File: src/rtl/fp_add_normalize.sv
// Post-addition normalizer: stage 1 counts leading zeros, stage 2 shifts and updates the exponent.
// Define NORM_LZC_PIPE_EN to register lz/carry before the shifter (latency 3 instead of 2).
module fp_add_normalize (
    input  logic        clk,
    input  logic        rst,
    input  logic        in_valid,
    input  logic        hold,
    input  logic [24:0] mant_sum,
    input  logic [7:0]  exp_in,
    input  logic        sign_in,
    input  logic        invalid_in,
    output logic        out_valid,
    output logic [23:0] mantessa_mux_out,
    output logic [7:0]  E_exponent_update,
    output logic [9:0]  excessive_shift_left,
    output logic        overflow_flag,
    output logic        underflow_flag,
    output logic        invalid_flag,
    output logic        sign_out
);

    logic [24:0] r_s1_mant;
    logic [7:0]  r_s1_exp;
    logic        r_s1_sign;
    logic        r_s1_inv;
    logic        r_s1_valid;

    // NOTE: sequential state uses non-blocking assignments so every register samples pre-edge values.
    always_ff @(posedge clk or negedge rst) begin
        if (!rst) begin
            r_s1_mant  <= '0;
            r_s1_exp   <= '0;
            r_s1_sign  <= 1'b0;
            r_s1_inv   <= 1'b0;
            r_s1_valid <= 1'b0;
        end else if (!hold) begin
            r_s1_mant  <= mant_sum;
            r_s1_exp   <= exp_in;
            r_s1_sign  <= sign_in;
            r_s1_inv   <= invalid_in;
            r_s1_valid <= in_valid;
        end
    end

    logic [4:0] w_lz;

    always_comb begin
        // NOTE: default before the loop keeps w_lz fully assigned on every path, so no latch is inferred.
        w_lz = 5'd24;
        for (int i = 0; i < 24; i++) begin
            if (r_s1_mant[i]) w_lz = 5'(23 - i);
        end
    end

    logic [24:0] w_sh_mant;
    logic [7:0]  w_sh_exp;
    logic [4:0]  w_sh_lz;
    logic        w_sh_sign;
    logic        w_sh_inv;
    logic        w_sh_valid;

`ifdef NORM_LZC_PIPE_EN
    logic [24:0] r_p_mant;
    logic [7:0]  r_p_exp;
    logic [4:0]  r_p_lz;
    logic        r_p_sign;
    logic        r_p_inv;
    logic        r_p_valid;

    always_ff @(posedge clk or negedge rst) begin
        if (!rst) begin
            r_p_mant  <= '0;
            r_p_exp   <= '0;
            r_p_lz    <= '0;
            r_p_sign  <= 1'b0;
            r_p_inv   <= 1'b0;
            r_p_valid <= 1'b0;
        end else if (!hold) begin
            r_p_mant  <= r_s1_mant;
            r_p_exp   <= r_s1_exp;
            r_p_lz    <= w_lz;
            r_p_sign  <= r_s1_sign;
            r_p_inv   <= r_s1_inv;
            r_p_valid <= r_s1_valid;
        end
    end

    assign w_sh_mant  = r_p_mant;
    assign w_sh_exp   = r_p_exp;
    assign w_sh_lz    = r_p_lz;
    assign w_sh_sign  = r_p_sign;
    assign w_sh_inv   = r_p_inv;
    assign w_sh_valid = r_p_valid;
`else
    assign w_sh_mant  = r_s1_mant;
    assign w_sh_exp   = r_s1_exp;
    assign w_sh_lz    = w_lz;
    assign w_sh_sign  = r_s1_sign;
    assign w_sh_inv   = r_s1_inv;
    assign w_sh_valid = r_s1_valid;
`endif

    // Exponent math runs at 9 bits so the +1 carry and the lz borrow are visible before truncation.
    logic [8:0]  w_exp9;
    logic [8:0]  w_lz9;
    logic [8:0]  w_e9;
    logic [9:0]  w_esl;
    logic [23:0] w_mant;
    logic        w_ovf;
    logic        w_unf;

    assign w_exp9 = {1'b0, w_sh_exp};
    assign w_lz9  = {4'b0, w_sh_lz};

    always_comb begin
        w_mant = w_sh_mant[23:0] << w_sh_lz;
        w_e9   = '0;
        w_esl  = '0;
        w_ovf  = 1'b0;
        w_unf  = 1'b0;
        if (w_sh_mant[24]) begin
            w_mant = w_sh_mant[24:1];
            w_e9   = w_exp9 + 9'd1;
            w_ovf  = (w_exp9 >= 9'd254);
        end else if (w_sh_mant == 25'd0) begin
            w_mant = '0;
            w_unf  = 1'b1;
        end else if (w_lz9 < w_exp9) begin
            w_e9 = w_exp9 - w_lz9;
        end else begin
            w_unf = 1'b1;
            w_esl = {1'b0, w_lz9 - w_exp9 + 9'd1};
        end
    end

    always_ff @(posedge clk or negedge rst) begin
        if (!rst) begin
            out_valid            <= 1'b0;
            mantessa_mux_out     <= '0;
            E_exponent_update    <= '0;
            excessive_shift_left <= '0;
            overflow_flag        <= 1'b0;
            underflow_flag       <= 1'b0;
            invalid_flag         <= 1'b0;
            sign_out             <= 1'b0;
        end else if (!hold) begin
            out_valid            <= w_sh_valid;
            mantessa_mux_out     <= w_mant;
            E_exponent_update    <= w_e9[7:0];
            excessive_shift_left <= w_esl;
            overflow_flag        <= w_ovf & ~w_sh_inv;
            underflow_flag       <= w_unf & ~w_sh_inv;
            invalid_flag         <= w_sh_inv;
            sign_out             <= w_sh_sign;
        end
    end

endmodule

File: config.mk
export PLATFORM = ihp-sg13g2
export DESIGN_NAME = fp_add_normalize
export DESIGN_NICKNAME = d
export VERILOG_FILES = /design/src/rtl/fp_add_normalize.sv
export SDC_FILE = /design/constraint.sdc
export NUM_CORES = 1
export LEC_CHECK = 0
export ABC_AREA = 1
export BUFFER_PORTS_ARGS = -buffer_cell sg13g2_buf_2
export CORE_UTILIZATION = 62
export CTS_CLUSTER_DIAMETER = 80
export DETAILED_ROUTE_END_ITERATION = 8
export PLACE_DENSITY = 0.88
export SLEW_MARGIN = 20
export SYNTH_ARGS = -nofsm -noshare
export SYNTH_HDL_FRONTEND = slang
export SYNTH_SLANG_ARGS = --single-unit
File: constraint.sdc
create_clock -name clk -period 5.4 [get_ports clk]
set_input_delay 0.27 -clock clk [delete_from_list [all_inputs] [get_ports clk]]
set_output_delay 0.27 -clock clk [all_outputs]
set_load 0.05 [all_outputs]
; ---- Yosys cells after proc, flatten, opt, wreduce, memory -nomap -nowiden
; Cells that the tools add are included.
[totals]
reg_bits = 83
in_bits = 39
output_inout_bits = 47
[classes]
add_sub_neg = 4
order_cmp = 2
n_shift = 1
n_mux = 36
bitwise = 3
n_reduce_logical = 1
[op_table]
columns = op, count
row1 = $mux W5, 23
row2 = $mux W24, 2
row3 = $mux W9, 3
row4 = $logic_not A25 Y1, 1
row5 = $mux W8, 3
row6 = $shl A24 B5 Y24, 1
row7 = $add A9 B1 Y9 const B, 1
row8 = $sub A5 B8 Y9, 1
row9 = $add A8 B1 Y8 const B, 1
row10 = $ge A8 B8 Y1 const B, 1
row11 = $lt A5 B8 Y1, 1
row12 = $sub A8 B5 Y8, 1
row13 = $mux W1, 4
row14 = $mux W4, 1
row15 = $and A1 B1 Y1, 2
row16 = $not A1 Y1, 1

; ---- Longest topological paths before layout
; Gate-level depths: netlist (run 1).
[logic_depth]
word_depth = 29
depth_mapped = 35
depth_no_buf = 34

; ---- Least setup slack after synthesis (run 1)
; No wires, ideal clock.
[synth_timing]
path_type = flip-flop to flip-flop
startpoint = reg r_s1_mant[1]
endpoint = reg mantessa_mux_out[20]
setup_time_ns = 0.122
arrival_ns = 1.810
t_required_ns = 5.278
setup_slack_ns = 3.468
path_stages_with_launch = 34
synth_period_minus_slack_ns = 1.932
cell_sequence = dfrbpq_1 inv_4 nand2_2 nand2_2 nand2_2 nand2_2 nand2_2 nand2_2 nand2_2 nand2_2 nand2_2 nand2_2 nand2_2 nand2_2 nand2_2 nand2_2 nand2_2 nand2_2 nand2_2 nand2_2 nand2_2 nand2_2 nand2_2 nand2_2 buf_8 buf_8 buf_16 o21ai_1 nand2b_1 nand3_1 nor2_2 nand2_1 o21ai_1 nand2_1
[synth_between]
elab_chain_len = 26
elab_cells_between_ends = 27
[synth_rtl]
columns = element, line
row1 = from (decl), 22  ; logic [24:0] r_s1_mant;
row2 = from (signal assigned), 37  ; r_s1_mant <= mant_sum;
row3 = $mux W5 (23 in a row), 51  ; if (r_s1_mant[i]) w_lz = 5'(23 - i);
row4 = $shl A24 B5 Y24, 116  ; w_mant = w_sh_mant[23:0] << w_sh_lz;
row5 = $mux W24 (*), 125  ; end else if (w_sh_mant == 25'd0) begin
row6 = $mux W24 (*), 121  ; if (w_sh_mant[24]) begin
row7 = to (signal assigned), 148  ; mantessa_mux_out <= w_mant;
row8 = to (decl), 13  ; output logic [23:0] mantessa_mux_out,
; Every way passes the cells marked *; elsewhere a longest branch is shown, timed or not.
; A chain may end at the register's enable or synchronous reset.

; ---- Final worst setup path (run 1)
[layout_timing]
startpoint = reg r_s1_mant[1]
endpoint = reg mantessa_mux_out[22]
; Same word-level chain as after synthesis.

==> key figures, run 1 <==
Outcome
  • Outcome: finished with violations
  • Failing checks: fanout limit

Synth
  • Synth warn: 1
  • Most frequent cell after synthesis: nand2_1
  • Netlist cell types: 32
  • Synth Register Bits: 78
  • Yosys top cell area share: 0.424
  • Synth top area cells: dfrbpq_1 42%, nand2_1 11%, o21ai_1 7.6%
  • Dominant cell type by area after synthesis: dfrbpq_1
  • Synth Instances: 689
  • Syn_area_per_cell: 13.1 um^2
  • Synth top cells by count: 140 x nand2_1, 83 x nor2_1, 78 x dfrbpq_1, 76 x o21ai_1, 64 x a21oi_1
  • Synth Cell Area: 9020 um^2
  • Sequential share of the synthesized area: 0.424
  • Main synth FF type: dfrbpq_1

Placement
  • Gpl congestion: 0.515
  • Placed Area: 9790 um^2
  • Placed Cells: 790
  • Port bufs: 80
  • Pre-CTS setup slack: 2.88 ns
  • Hpwl dp: 15.8 mm

Timing
  • Clock Skew: 0.00591 ns
  • Fin worst setup slack: 2.80 ns
  • Actual slew at the worst max-slew pin: 0.296 ns
  • Final Hold Viols: 0
  • Max Freq: 0.385 GHz
  • Setup_tns: 0 ns
  • Hold Worst Slack: 0.101 ns
  • Minimum clock period: 2.60 ns
  • Fin. max-slew vios: 0
  • Fin crit share: 0.481
  • Endpoints failing setup: 0
  • Unrepaired setup endpoints after global routing: no
  • Pins over their fanout limit: 1
  • Slew HR: 0.882

Layout
  • Filler Cell Count: 686
  • Area Growth Syn to Fin: 13.0%
  • Final net count: 848
  • Finished Core Util: 0.725
  • Final Cell Area: 10200 um^2
  • Sequential cell area: 3820 um^2
  • Multi-input logic area: 4410 um^2
  • Share of layout cells above drive strength 1: 0.177
  • Diode count: 0
  • Fin cells: 809

Clock network
  • Hold buffer count at CTS: 0
  • Clock root buffer: buf_4
  • Longest Clk Path Bufs: 2
  • Setup bufs post-CTS: 0
  • H-tree depth: 4
  • CTS tree: done
  • Total CTS buffers: 17
  • Post-CTS Resized: 0
  • Worst-Skew Late Latency: 0.34 ns
  • Clock slew at reported path FFs: 0.04 ns
  • Clock Sinks: 78

Floorplanning
  • Die Y: 156 um
  • Die area: 24200 um^2
  • Io pins: 86
  • Die Wd: 156 um
  • Tap cells: 0
  • Initial core utilization: 0.641
  • Rows: 31
  • Core area: 14100 um^2

Flow run
  • Max Cap Viol: 0

Routing
  • TritonRoute pass-1 iters: 5
  • First DRT Iteration DRCs: 377
  • Vias post-DR: 5004
  • DRC viols: 0
  • DR vias/cell: 6.19
  • Routed Antenna Nets: 0
  • WL per Instance: 24.2 um
  • Final wirelength: 19.6 mm

Setup path
  • Reg2reg start: r_s1_mant[1]
  • CP Capture Type: register
  • R2r worst-path depth: 37
  • Max FO, Critical Path: 8
  • Worst reg-to-reg setup slack: 2.80 ns
  • CP arrival: 2.81 ns
  • RR Endpoint: mantessa_mux_out[22]
  • Worst stage delay on the critical path: 0.23 ns
  • Slowest CP cell: dfrbpq_1
  • Setup CP Type: register to register
  • Req. time, crit path: 5.62 ns
  • Startpoint Class: register
  • Cell mode on critical path: nand2_2

Power
  • Power Total: 1.59 mW
  • Cell leakage power: 298 nW
  • Power Density: 156 nW/um^2
  • Max IR drop VDD: 2650 uV

Global route
  • Initial antenna violation count: 0
  • Total grt overflow: 0
  • First-pass GRT wire length: 31.0 mm
  • Number of global-route vias before repair: 4878
  • Total Routing Usage GR: 0.111
  • Largest net degree at the start of global routing: 17

Worst hold path
  • Hold path cells: 3
  • Hold_sp: mant_sum[9]
  • Hold Path Sink: r_s1_mant[9]
  • Worst hold path class: input pin to register
metal layers:
metal / up-vias / track usage / wire length, um
Metal5: - / 0 / 69
Metal4: 11 / 0.00568 / 1230
Metal3: 227 / 0.176 / 8750
Metal2: 2228 / 0.275 / 9560
Metal1: 2538 / - / -
worst max-delay path: cells and delay by family (launching register included):
family | cells | cell delay, ns
AND/OR/NAND/NOR | 31 | 1.51
buffers and inverters | 5 | 0.63
flip-flops | 1 | 0.23
AO/OA/AOI/OAI | 1 | 0.07
state kept, by name (all words and copies together) (netlist names):
name                  flops
r_s1_sign                 1
excessive_shift_left      5
r_s1_mant                25
E_exponent_update         8
r_s1_inv                  1
r_s1_valid                1
invalid_flag              1
sign_out                  1
out_valid                 1
mantessa_mux_out         24
r_s1_exp                  8
underflow_flag            1
overflow_flag             1
final cells by class:
type	count	share of cell area
Clock buffer	17	0.0385
Timing Repair Buffer	138	0.113
Inverter	64	0.0367
Multi-Input combinational cell	505	0.433
Clock inverter	2	0.00107
Tie cell	5	0.00356
Sequential cell	78	0.375
power breakdown:
group | switching [mW] | total (mW) | internal (mW)
clock | 0.151 | 0.376 | 0.224
combinational | 0.237 | 0.343 | 0.105
sequential | 0.0320 | 0.874 | 0.842
cells by family after synthesis:
| kind of cell | count (synthesis) | synth area share |
|---|---|---|
| and+or+nand+nor | 327 | 0.294 |
| buffers and inverters | 105 | 0.0865 |
| other | 1 | 0.000805 |
| xor gates and xnor gates | 11 | 0.0177 |
| AOI/OAI and AO/OA | 163 | 0.169 |
| muxes | 4 | 0.00805 |
| DFF | 78 | 0.424 |
layout by cell type, fill, tap and decap left out, types with 3 or more instances in the layout:
master,Yosys,routed
tielo,1,5
nand2_1,140,140
nor2_1,83,83
mux2_1,4,4
nor3_1,5,5
nor2b_1,9,9
a22oi_1,22,22
nand2b_1,9,9
nor4_1,6,6
a21oi_1,64,64
nand3_1,33,33
dfrbpq_1,78,78
inv_2,8,8
nor2_2,3,3
inv_1,54,56
buf_2,4,80
buf_1,31,58
o21ai_1,76,76
buf_8,3,16
xnor2_1,9,9
nand2_2,31,31
worst max-delay path by stage:
stage            startpoint                   end  slack [ns]
2_1_floorplan  r_s1_mant[1]  mantessa_mux_out[20]        3.47
3_3_place_gp   r_s1_mant[1]  mantessa_mux_out[22]        2.97
3_5_place_dp   r_s1_mant[1]  mantessa_mux_out[22]        2.88
4_1_cts        r_s1_mant[1]  mantessa_mux_out[22]        2.86
5_1_grt        r_s1_mant[1]   mantessa_mux_out[5]        2.58
6_report       r_s1_mant[1]  mantessa_mux_out[22]        2.80
No activity file was read; power rests on OpenSTA's default activity.
==> run 2, diff against run 1 <==
Settings changed: CORE_UTILIZATION 62 to 58, PLACE_DENSITY 0.88 to 0.83.
Clock period 5.4 ns to 2.5 ns, I/O delays scaled along.
==> run 2 against run 1 <==
The flow still finishes with violations (fanout limit). Total power rose by 120%. Clock power rose by 120%. Maximum frequency rose by 14%. Combinational power rose by 140%.
==> key figures, run 2 (synthesis results as in run 1) <==
Layout
  • Most flop-heavy register: r_s1_mant
  • Commonest cells after routing, fill and taps aside: 139 x nand2_1, 84 x buf_2, 83 x nor2_1, 76 x dfrbpq_1, 76 x o21ai_1
  • Fin cells: 864 (+6.8%)
  • Filler Cell Count: 710 (+3.5%)
  • Largest regs: r_s1_mant (25), mantessa_mux_out (24)
  • Area Growth Syn to Fin: 22.1%
  • Diode count: 0 (unchanged)
  • Final Cell Area: 11000 um^2 (+8.0%)
  • Number of flip-flops in the largest register: 25 (unchanged)
  • Commonest non-fill, non-tap cell in the layout: nand2_1
  • Share of layout cells above drive strength 1: 0.181 (+0.00379)
  • Final net count: 903 (+6.5%)

Floorplanning
  • Tap cells: 0 (unchanged)
  • Initial core utilization: 0.600 (-0.0416)
  • Core area: 15000 um^2 (+6.9%)
  • Die Wd: 160 um (+2.6%)
  • Die area: 25500 um^2 (+5.3%)
  • Io pins: 86 (unchanged)
  • Die Y: 160 um (+2.6%)
  • Rows: 32 (+3.2%)

Setup path
  • Worst stage delay on the critical path: 0.21 ns (-0.02 ns)
  • Setup CP Type: register to register
  • Cell mode on critical path: nand2_2
  • Startpoint Class: register
  • Req. time, crit path: 2.71 ns (-2.91 ns)
  • Max FO, Critical Path: 5 (-3)
  • R2r worst-path depth: 34 (-8.1%)
  • Slowest CP cell: dfrbpq_2
  • Worst setup endpoint: mantessa_mux_out[20]
  • CP arrival: 2.50 ns (-0.31 ns)
  • CP Capture Type: register
  • Setup crit start: r_s1_mant[0]
  • Worst reg-to-reg setup slack: 0.21 ns (-2.59 ns)
  • Reg2reg start: r_s1_mant[0]
  • RR Endpoint: mantessa_mux_out[20]

Timing
  • Endpoints failing setup: 0 (unchanged)
  • Final Hold Viols: 0 (unchanged)
  • Fin crit share: 0.914 (+0.434)
  • Minimum clock period: 2.29 ns (-0.310 ns)
  • Clock Skew: 0.00471 ns (-0.00120 ns)
  • Fin. max-slew vios: 0 (unchanged)
  • Slew HR: 0.875 (-0.00710)
  • Setup_tns: 0 ns (unchanged)
  • Max Freq: 0.438 GHz (+14%)
  • Pins over their fanout limit: 1 (unchanged)
  • Actual slew at the worst max-slew pin: 0.314 ns (+0.0178 ns)
  • Unrepaired setup endpoints after global routing: no

Power
  • Max IR drop VDD: 6490 uV (+140%)
  • Cell leakage power: 324 nW (+8.7%)
  • Power Total: 3.51 mW (+120%)
  • Power Density: 318 nW/um^2 (+100%)

Clock network
  • Worst-Skew Late Latency: 0.33 ns (about the same)
  • Clock slew at reported path FFs: 0.03 ns (about the same)
  • H-tree depth: 4 (unchanged)
  • Clock root buffer: buf_4
  • Longest Clk Path Bufs: 2 (unchanged)
  • CTS tree: done
  • Total CTS buffers: 17 (unchanged)
  • Clock Sinks: 78 (unchanged)

Routing
  • Wire length on Metal4: 1.71 mm (+39%)
  • DR vias/cell: 6.19 (about the same)
  • First DRT Iteration DRCs: 443 (+18%)
  • TritonRoute pass-1 iters: 5 (unchanged)
  • Routed Antenna Nets: 0 (unchanged)
  • Post-route Metal2 wirelength: 10.3 mm (+7.8%)
  • WL per Instance: 23.9 um (-1.4%)
  • Final wirelength: 20.6 mm (+5.3%)
  • Vias post-DR: 5348 (+6.9%)
  • DRC viols: 0 (unchanged)
  • Metal3 routed WL: 8.57 mm (-2.1%)

Outcome
  • Outcome: finished with violations
  • Failing checks: fanout limit

Placement
  • Hpwl dp: 15.2 mm (-3.6%)
  • Port bufs: 80 (unchanged)
  • Placed Cells: 793 (+0.38%)
  • Gpl congestion: 0.528 (+2.6%)
  • Placed Area: 9820 um^2 (+0.32%)

Global route
  • Number of global-route vias before repair: 5108 (+4.7%)
  • Total Routing Usage GR: 0.109 (-0.00265)
  • Largest net degree at the start of global routing: 17 (unchanged)
  • Total grt overflow: 0 (unchanged)
  • Initial antenna violation count: 0 (unchanged)
  • First-pass GRT wire length: 32.5 mm (+4.8%)

Worst hold path
  • Worst hold path class: input pin to register

Flow run
  • Max Cap Viol: 0 (unchanged)
==> run 2: routing by layer <==
metal / global-route usage / part of all wire / up-vias
Metal2: 0.280 / 0.50 / 2436
Metal4: 0.0124 / 0.083 / 10
Metal5: 0 / 0.0030 / -
Metal3: 0.159 / 0.41 / 255
Metal1: - / - / 2647
==> run 2: final cells by class <==
type	instances	area, um^2	share of cell area
clock buffers	17	392	0.0356
clock inverters	2	10.9	0.000989
inverters	64	377	0.0343
multi-input cells	505	4410	0.401
flip-flops and latches	78	3820	0.347
tie cells	5	36.3	0.00330
repair buffers	193	1950	0.177
==> run 2: metrics by stage <==
step	setup WS (ns)	util	hold WS, ns
floorplan	0.568	-	0.222
global placement	0.245	0.653	0.278
detailed placement	0.172	0.653	0.281
CTS	0.144	0.722	0.124
global route	0.0101	0.732	0.133
finish	0.214	0.732	0.134
==> run 2: report_power, final <==
part	switching, mW	internal (mW)	total [mW]
clock	0.330	0.484	0.814
combinational	0.527	0.281	0.808
sequential	0.0638	1.82	1.88
==> run 2: worst min path at each step <==
stage | from | end | slack (ns) | cells after the start
floorplan | rst | E_exponent_update[0] | 0.22 | 0
global placement | sign_out | sign_out | 0.28 | 2
detailed placement | excessive_shift_left[2] | excessive_shift_left[2] | 0.28 | 2
CTS | hold | r_s1_exp[6] | 0.12 | 4
global route | hold | r_s1_exp[6] | 0.13 | 4
finish | hold | r_s1_exp[6] | 0.13 | 4
==> run 2: worst max-delay path, delay by kind of cell (launching register included) <==
kind / cells / cell delay (ns)
flops: 1 / 0.21
compound gates: 4 / 0.37
simple gates: 27 / 1.30
buf+inv: 3 / 0.29
==> run 2: timing repair <==
item	CTS	global route
setup endpoints to repair	0	19
hold buffers	39	0
setup buffers	0	13
endpoints found under the hold margin	39	0
gates resized for setup	0	9
==> run 3, diff against run 2 <==
Clock period 2.5 ns to 2.3 ns, I/O delays scaled along.
==> run 3 against run 2 <==
The run still ends with fanout limit unresolved. Combinational power rose by 13%. First-iteration DRC count up 4.7%. Setup slack got worse by 0.16 ns. Total power grew 10%. Non-clock buffer count increased by 16. Largest cell class unchanged. Critical path depth fell by 12.
==> key figures, run 3 (synthesis results as in run 1) <==
Outcome
  • Outcome: finished with violations
  • Failing checks: fanout limit

Routing
  • DR vias/cell: 6.24 (+0.86%)
  • WL per Instance: 24.6 um (+3.1%)
  • Final wirelength: 21.7 mm (+5.0%)
  • First DRT Iteration DRCs: 464 (+4.7%)
  • Vias post-DR: 5494 (+2.7%)
  • DRC viols: 0 (unchanged)
  • TritonRoute pass-1 iters: 4 (-1)
  • Routed Antenna Nets: 0 (unchanged)

Placement
  • Gpl congestion: 0.514 (-2.6%)
  • Placed Area: 9890 um^2 (+0.68%)
  • Port bufs: 80 (unchanged)
  • Hpwl dp: 15.7 mm (+3.2%)

Setup path
  • Cell Chain, Critical Path: buf_1 > nor2_1 > o21ai_1 > nand3_1 > nand3_1 > nand3_1 > nand3_1 > nand3_1 > nand3_1 > nand3_1 > nand3_1 > nand2_2 > buf_1 > buf_1 > nor3_1 > a21oi_1 > nand2b_1 > nor2_1 > nor2_1 > nand3_1 > nand2_1 > nand2_1
  • CP arrival: 2.47 ns (-0.03 ns)
  • Startpoint Class: register
  • Setup crit start: r_s1_mant[1]
  • Cell mode on critical path: nand3_1
  • Reg2reg start: r_s1_mant[1]
  • Worst stage delay on the critical path: 0.21 ns (about the same)
  • Req. time, crit path: 2.52 ns (-0.19 ns)
  • Slowest CP cell: dfrbpq_2
  • CP Capture Type: register
  • Worst reg-to-reg setup slack: 0.05 ns (-0.16 ns)
  • Setup CP Type: register to register
  • Max FO, Critical Path: 7 (+2)

Global route
  • Total grt overflow: 0 (unchanged)
  • Total Routing Usage GR: 0.113 (+0.00428)
  • Number of global-route vias before repair: 5260 (+3.0%)
  • Largest net degree at the start of global routing: 17 (unchanged)
  • Initial antenna violation count: 0 (unchanged)
  • First-pass GRT wire length: 33.8 mm (+3.9%)

Layout
  • Largest regs: r_s1_mant (25), mantessa_mux_out (24)
  • Area Growth Syn to Fin: 24.2%
  • Finished Core Util: 0.745 (+0.0127)
  • Number of flip-flops in the largest register: 25 (unchanged)
  • Diode count: 0 (unchanged)
  • Share of layout cells above drive strength 1: 0.198 (+0.0172)
  • Commonest cells after routing, fill and taps aside: 129 x nand2_1, 86 x buf_2, 82 x nor2_1, 80 x buf_1, 76 x o21ai_1
  • Most flop-heavy register: r_s1_mant
  • Final net count: 919 (+1.8%)
  • Commonest non-fill, non-tap cell in the layout: nand2_1
  • Final Cell Area: 11200 um^2 (+1.7%)

Power
  • Power Density: 344 nW/um^2 (+8.2%)
  • Cell leakage power: 321 nW (-0.96%)
  • Max IR drop VDD: 9290 uV (+43%)

Clock network
  • Worst-Skew Late Latency: 0.34 ns (about the same)
  • Clock root buffer: buf_4
  • CTS tree: done
  • H-tree depth: 4 (unchanged)
  • Total CTS buffers: 17 (unchanged)
  • Clock slew at reported path FFs: 0.03 ns (about the same)
  • Longest Clk Path Bufs: 2 (unchanged)
  • Clock Sinks: 78 (unchanged)

Worst hold path
  • Hold_sp: excessive_shift_left[2]
  • Worst hold path class: register to register

Timing
  • Slew HR: 0.875 (about the same)
  • Minimum clock period: 2.25 ns (-0.0361 ns)
  • Fin. max-slew vios: 0 (unchanged)
  • Pins over their fanout limit: 1 (unchanged)
  • Unrepaired setup endpoints after global routing: yes
  • Actual slew at the worst max-slew pin: 0.313 ns (-0.00108 ns)
  • Clock Skew: 0.00751 ns (+0.00280 ns)
  • Setup_tns: 0 ns (unchanged)
  • Final Hold Viols: 0 (unchanged)
  • Fin crit share: 0.978 (+0.0638)
  • Endpoints failing setup: 0 (unchanged)
  • Max Freq: 0.445 GHz (+1.6%)

Floorplanning
  • Core area: 15000 um^2 (unchanged)
  • Die area: 25500 um^2 (unchanged)
  • Io pins: 86 (unchanged)
  • Die Wd: 160 um (unchanged)
  • Die Y: 160 um (unchanged)
  • Tap cells: 0 (unchanged)
  • Initial core utilization: 0.600 (unchanged)
  • Rows: 32 (unchanged)

Flow run
  • Max Cap Viol: 0 (unchanged)
==> run 3: cell count changes in the layout (fill, tap and decap cells not counted), sizes merged <==
cell | before | now
buf | 171 | 187
==> run 3: worst paths after layout <==
path | endpoint | depth (start not counted)
min reg2reg | excessive_shift_left[2] | 2
max in group asynchronous | mantessa_mux_out[4] | 5
min in group asynchronous | out_valid | 2
min | excessive_shift_left[2] | 2
max | mantessa_mux_out[18] | 22
max reg2reg | mantessa_mux_out[18] | 22
==> run 3: worst max-delay path, delay by kind of cell, from the launching register on <==
family,cells,cell delay (ns)
buffers and inverters,3,0.32
AND/OR/NAND/NOR,17,1.43
flip-flops,1,0.21
AO/OA/AOI/OAI,2,0.18
==> run 3: metal layers <==
| metal | GRT usage | up-vias | routed length (um) |
|---|---|---|---|
| Metal1 | - | 2678 | - |
| Metal2 | 0.299 | 2495 | 10800 |
| Metal3 | 0.162 | 313 | 8860 |
| Metal4 | 0.00959 | 8 | 1950 |
| Metal5 | 0 | - | 39 |
==> run 3: report_power, final <==
| part | switching, mW | internal [mW] |
|---|---|---|
| combinational | 0.591 | 0.319 |
| clock | 0.372 | 0.527 |
| sequential | 0.0699 | 1.98 |
| total | 1.03 | 2.82 |
==> run 3: final cells by class <==
class	count	area, um^2
Clock inverter	2	10.9
Fill cell	674	3840
Sequential cell	78	3830
Inverter	64	383
Clock buffer	17	392
Multi-Input combinational cell	505	4470
Timing Repair Buffer	209	2080
Tie cell	5	36.3
==> run 3: per-stage QoR <==
step / power, mW / setup slack, ns / hold WS, ns / cells
after detailed placement: 2.87 / 0.0582 / 0.283 / 800
after floorplan: 2.62 / 0.368 / 0.212 / 693
after global placement: 2.84 / 0.0656 / 0.278 / 800
final: 3.86 / 0.0506 / 0.287 / 880
after CTS: 3.80 / 0.0250 / 0.293 / 858
after global routing: 4.01 / -0.115 / 0.292 / 880
==> run 3: repair_timing <==
| action | in CTS | in global routing |
|---|---|---|
| endpoints found under the setup margin | 0 | 34 |
| setup buffers | 0 | 22 |
| hold buffers | 39 | 0 |
| gates resized for setup | 0 | 28 |
| endpoints found under the hold margin | 41 | 0 |
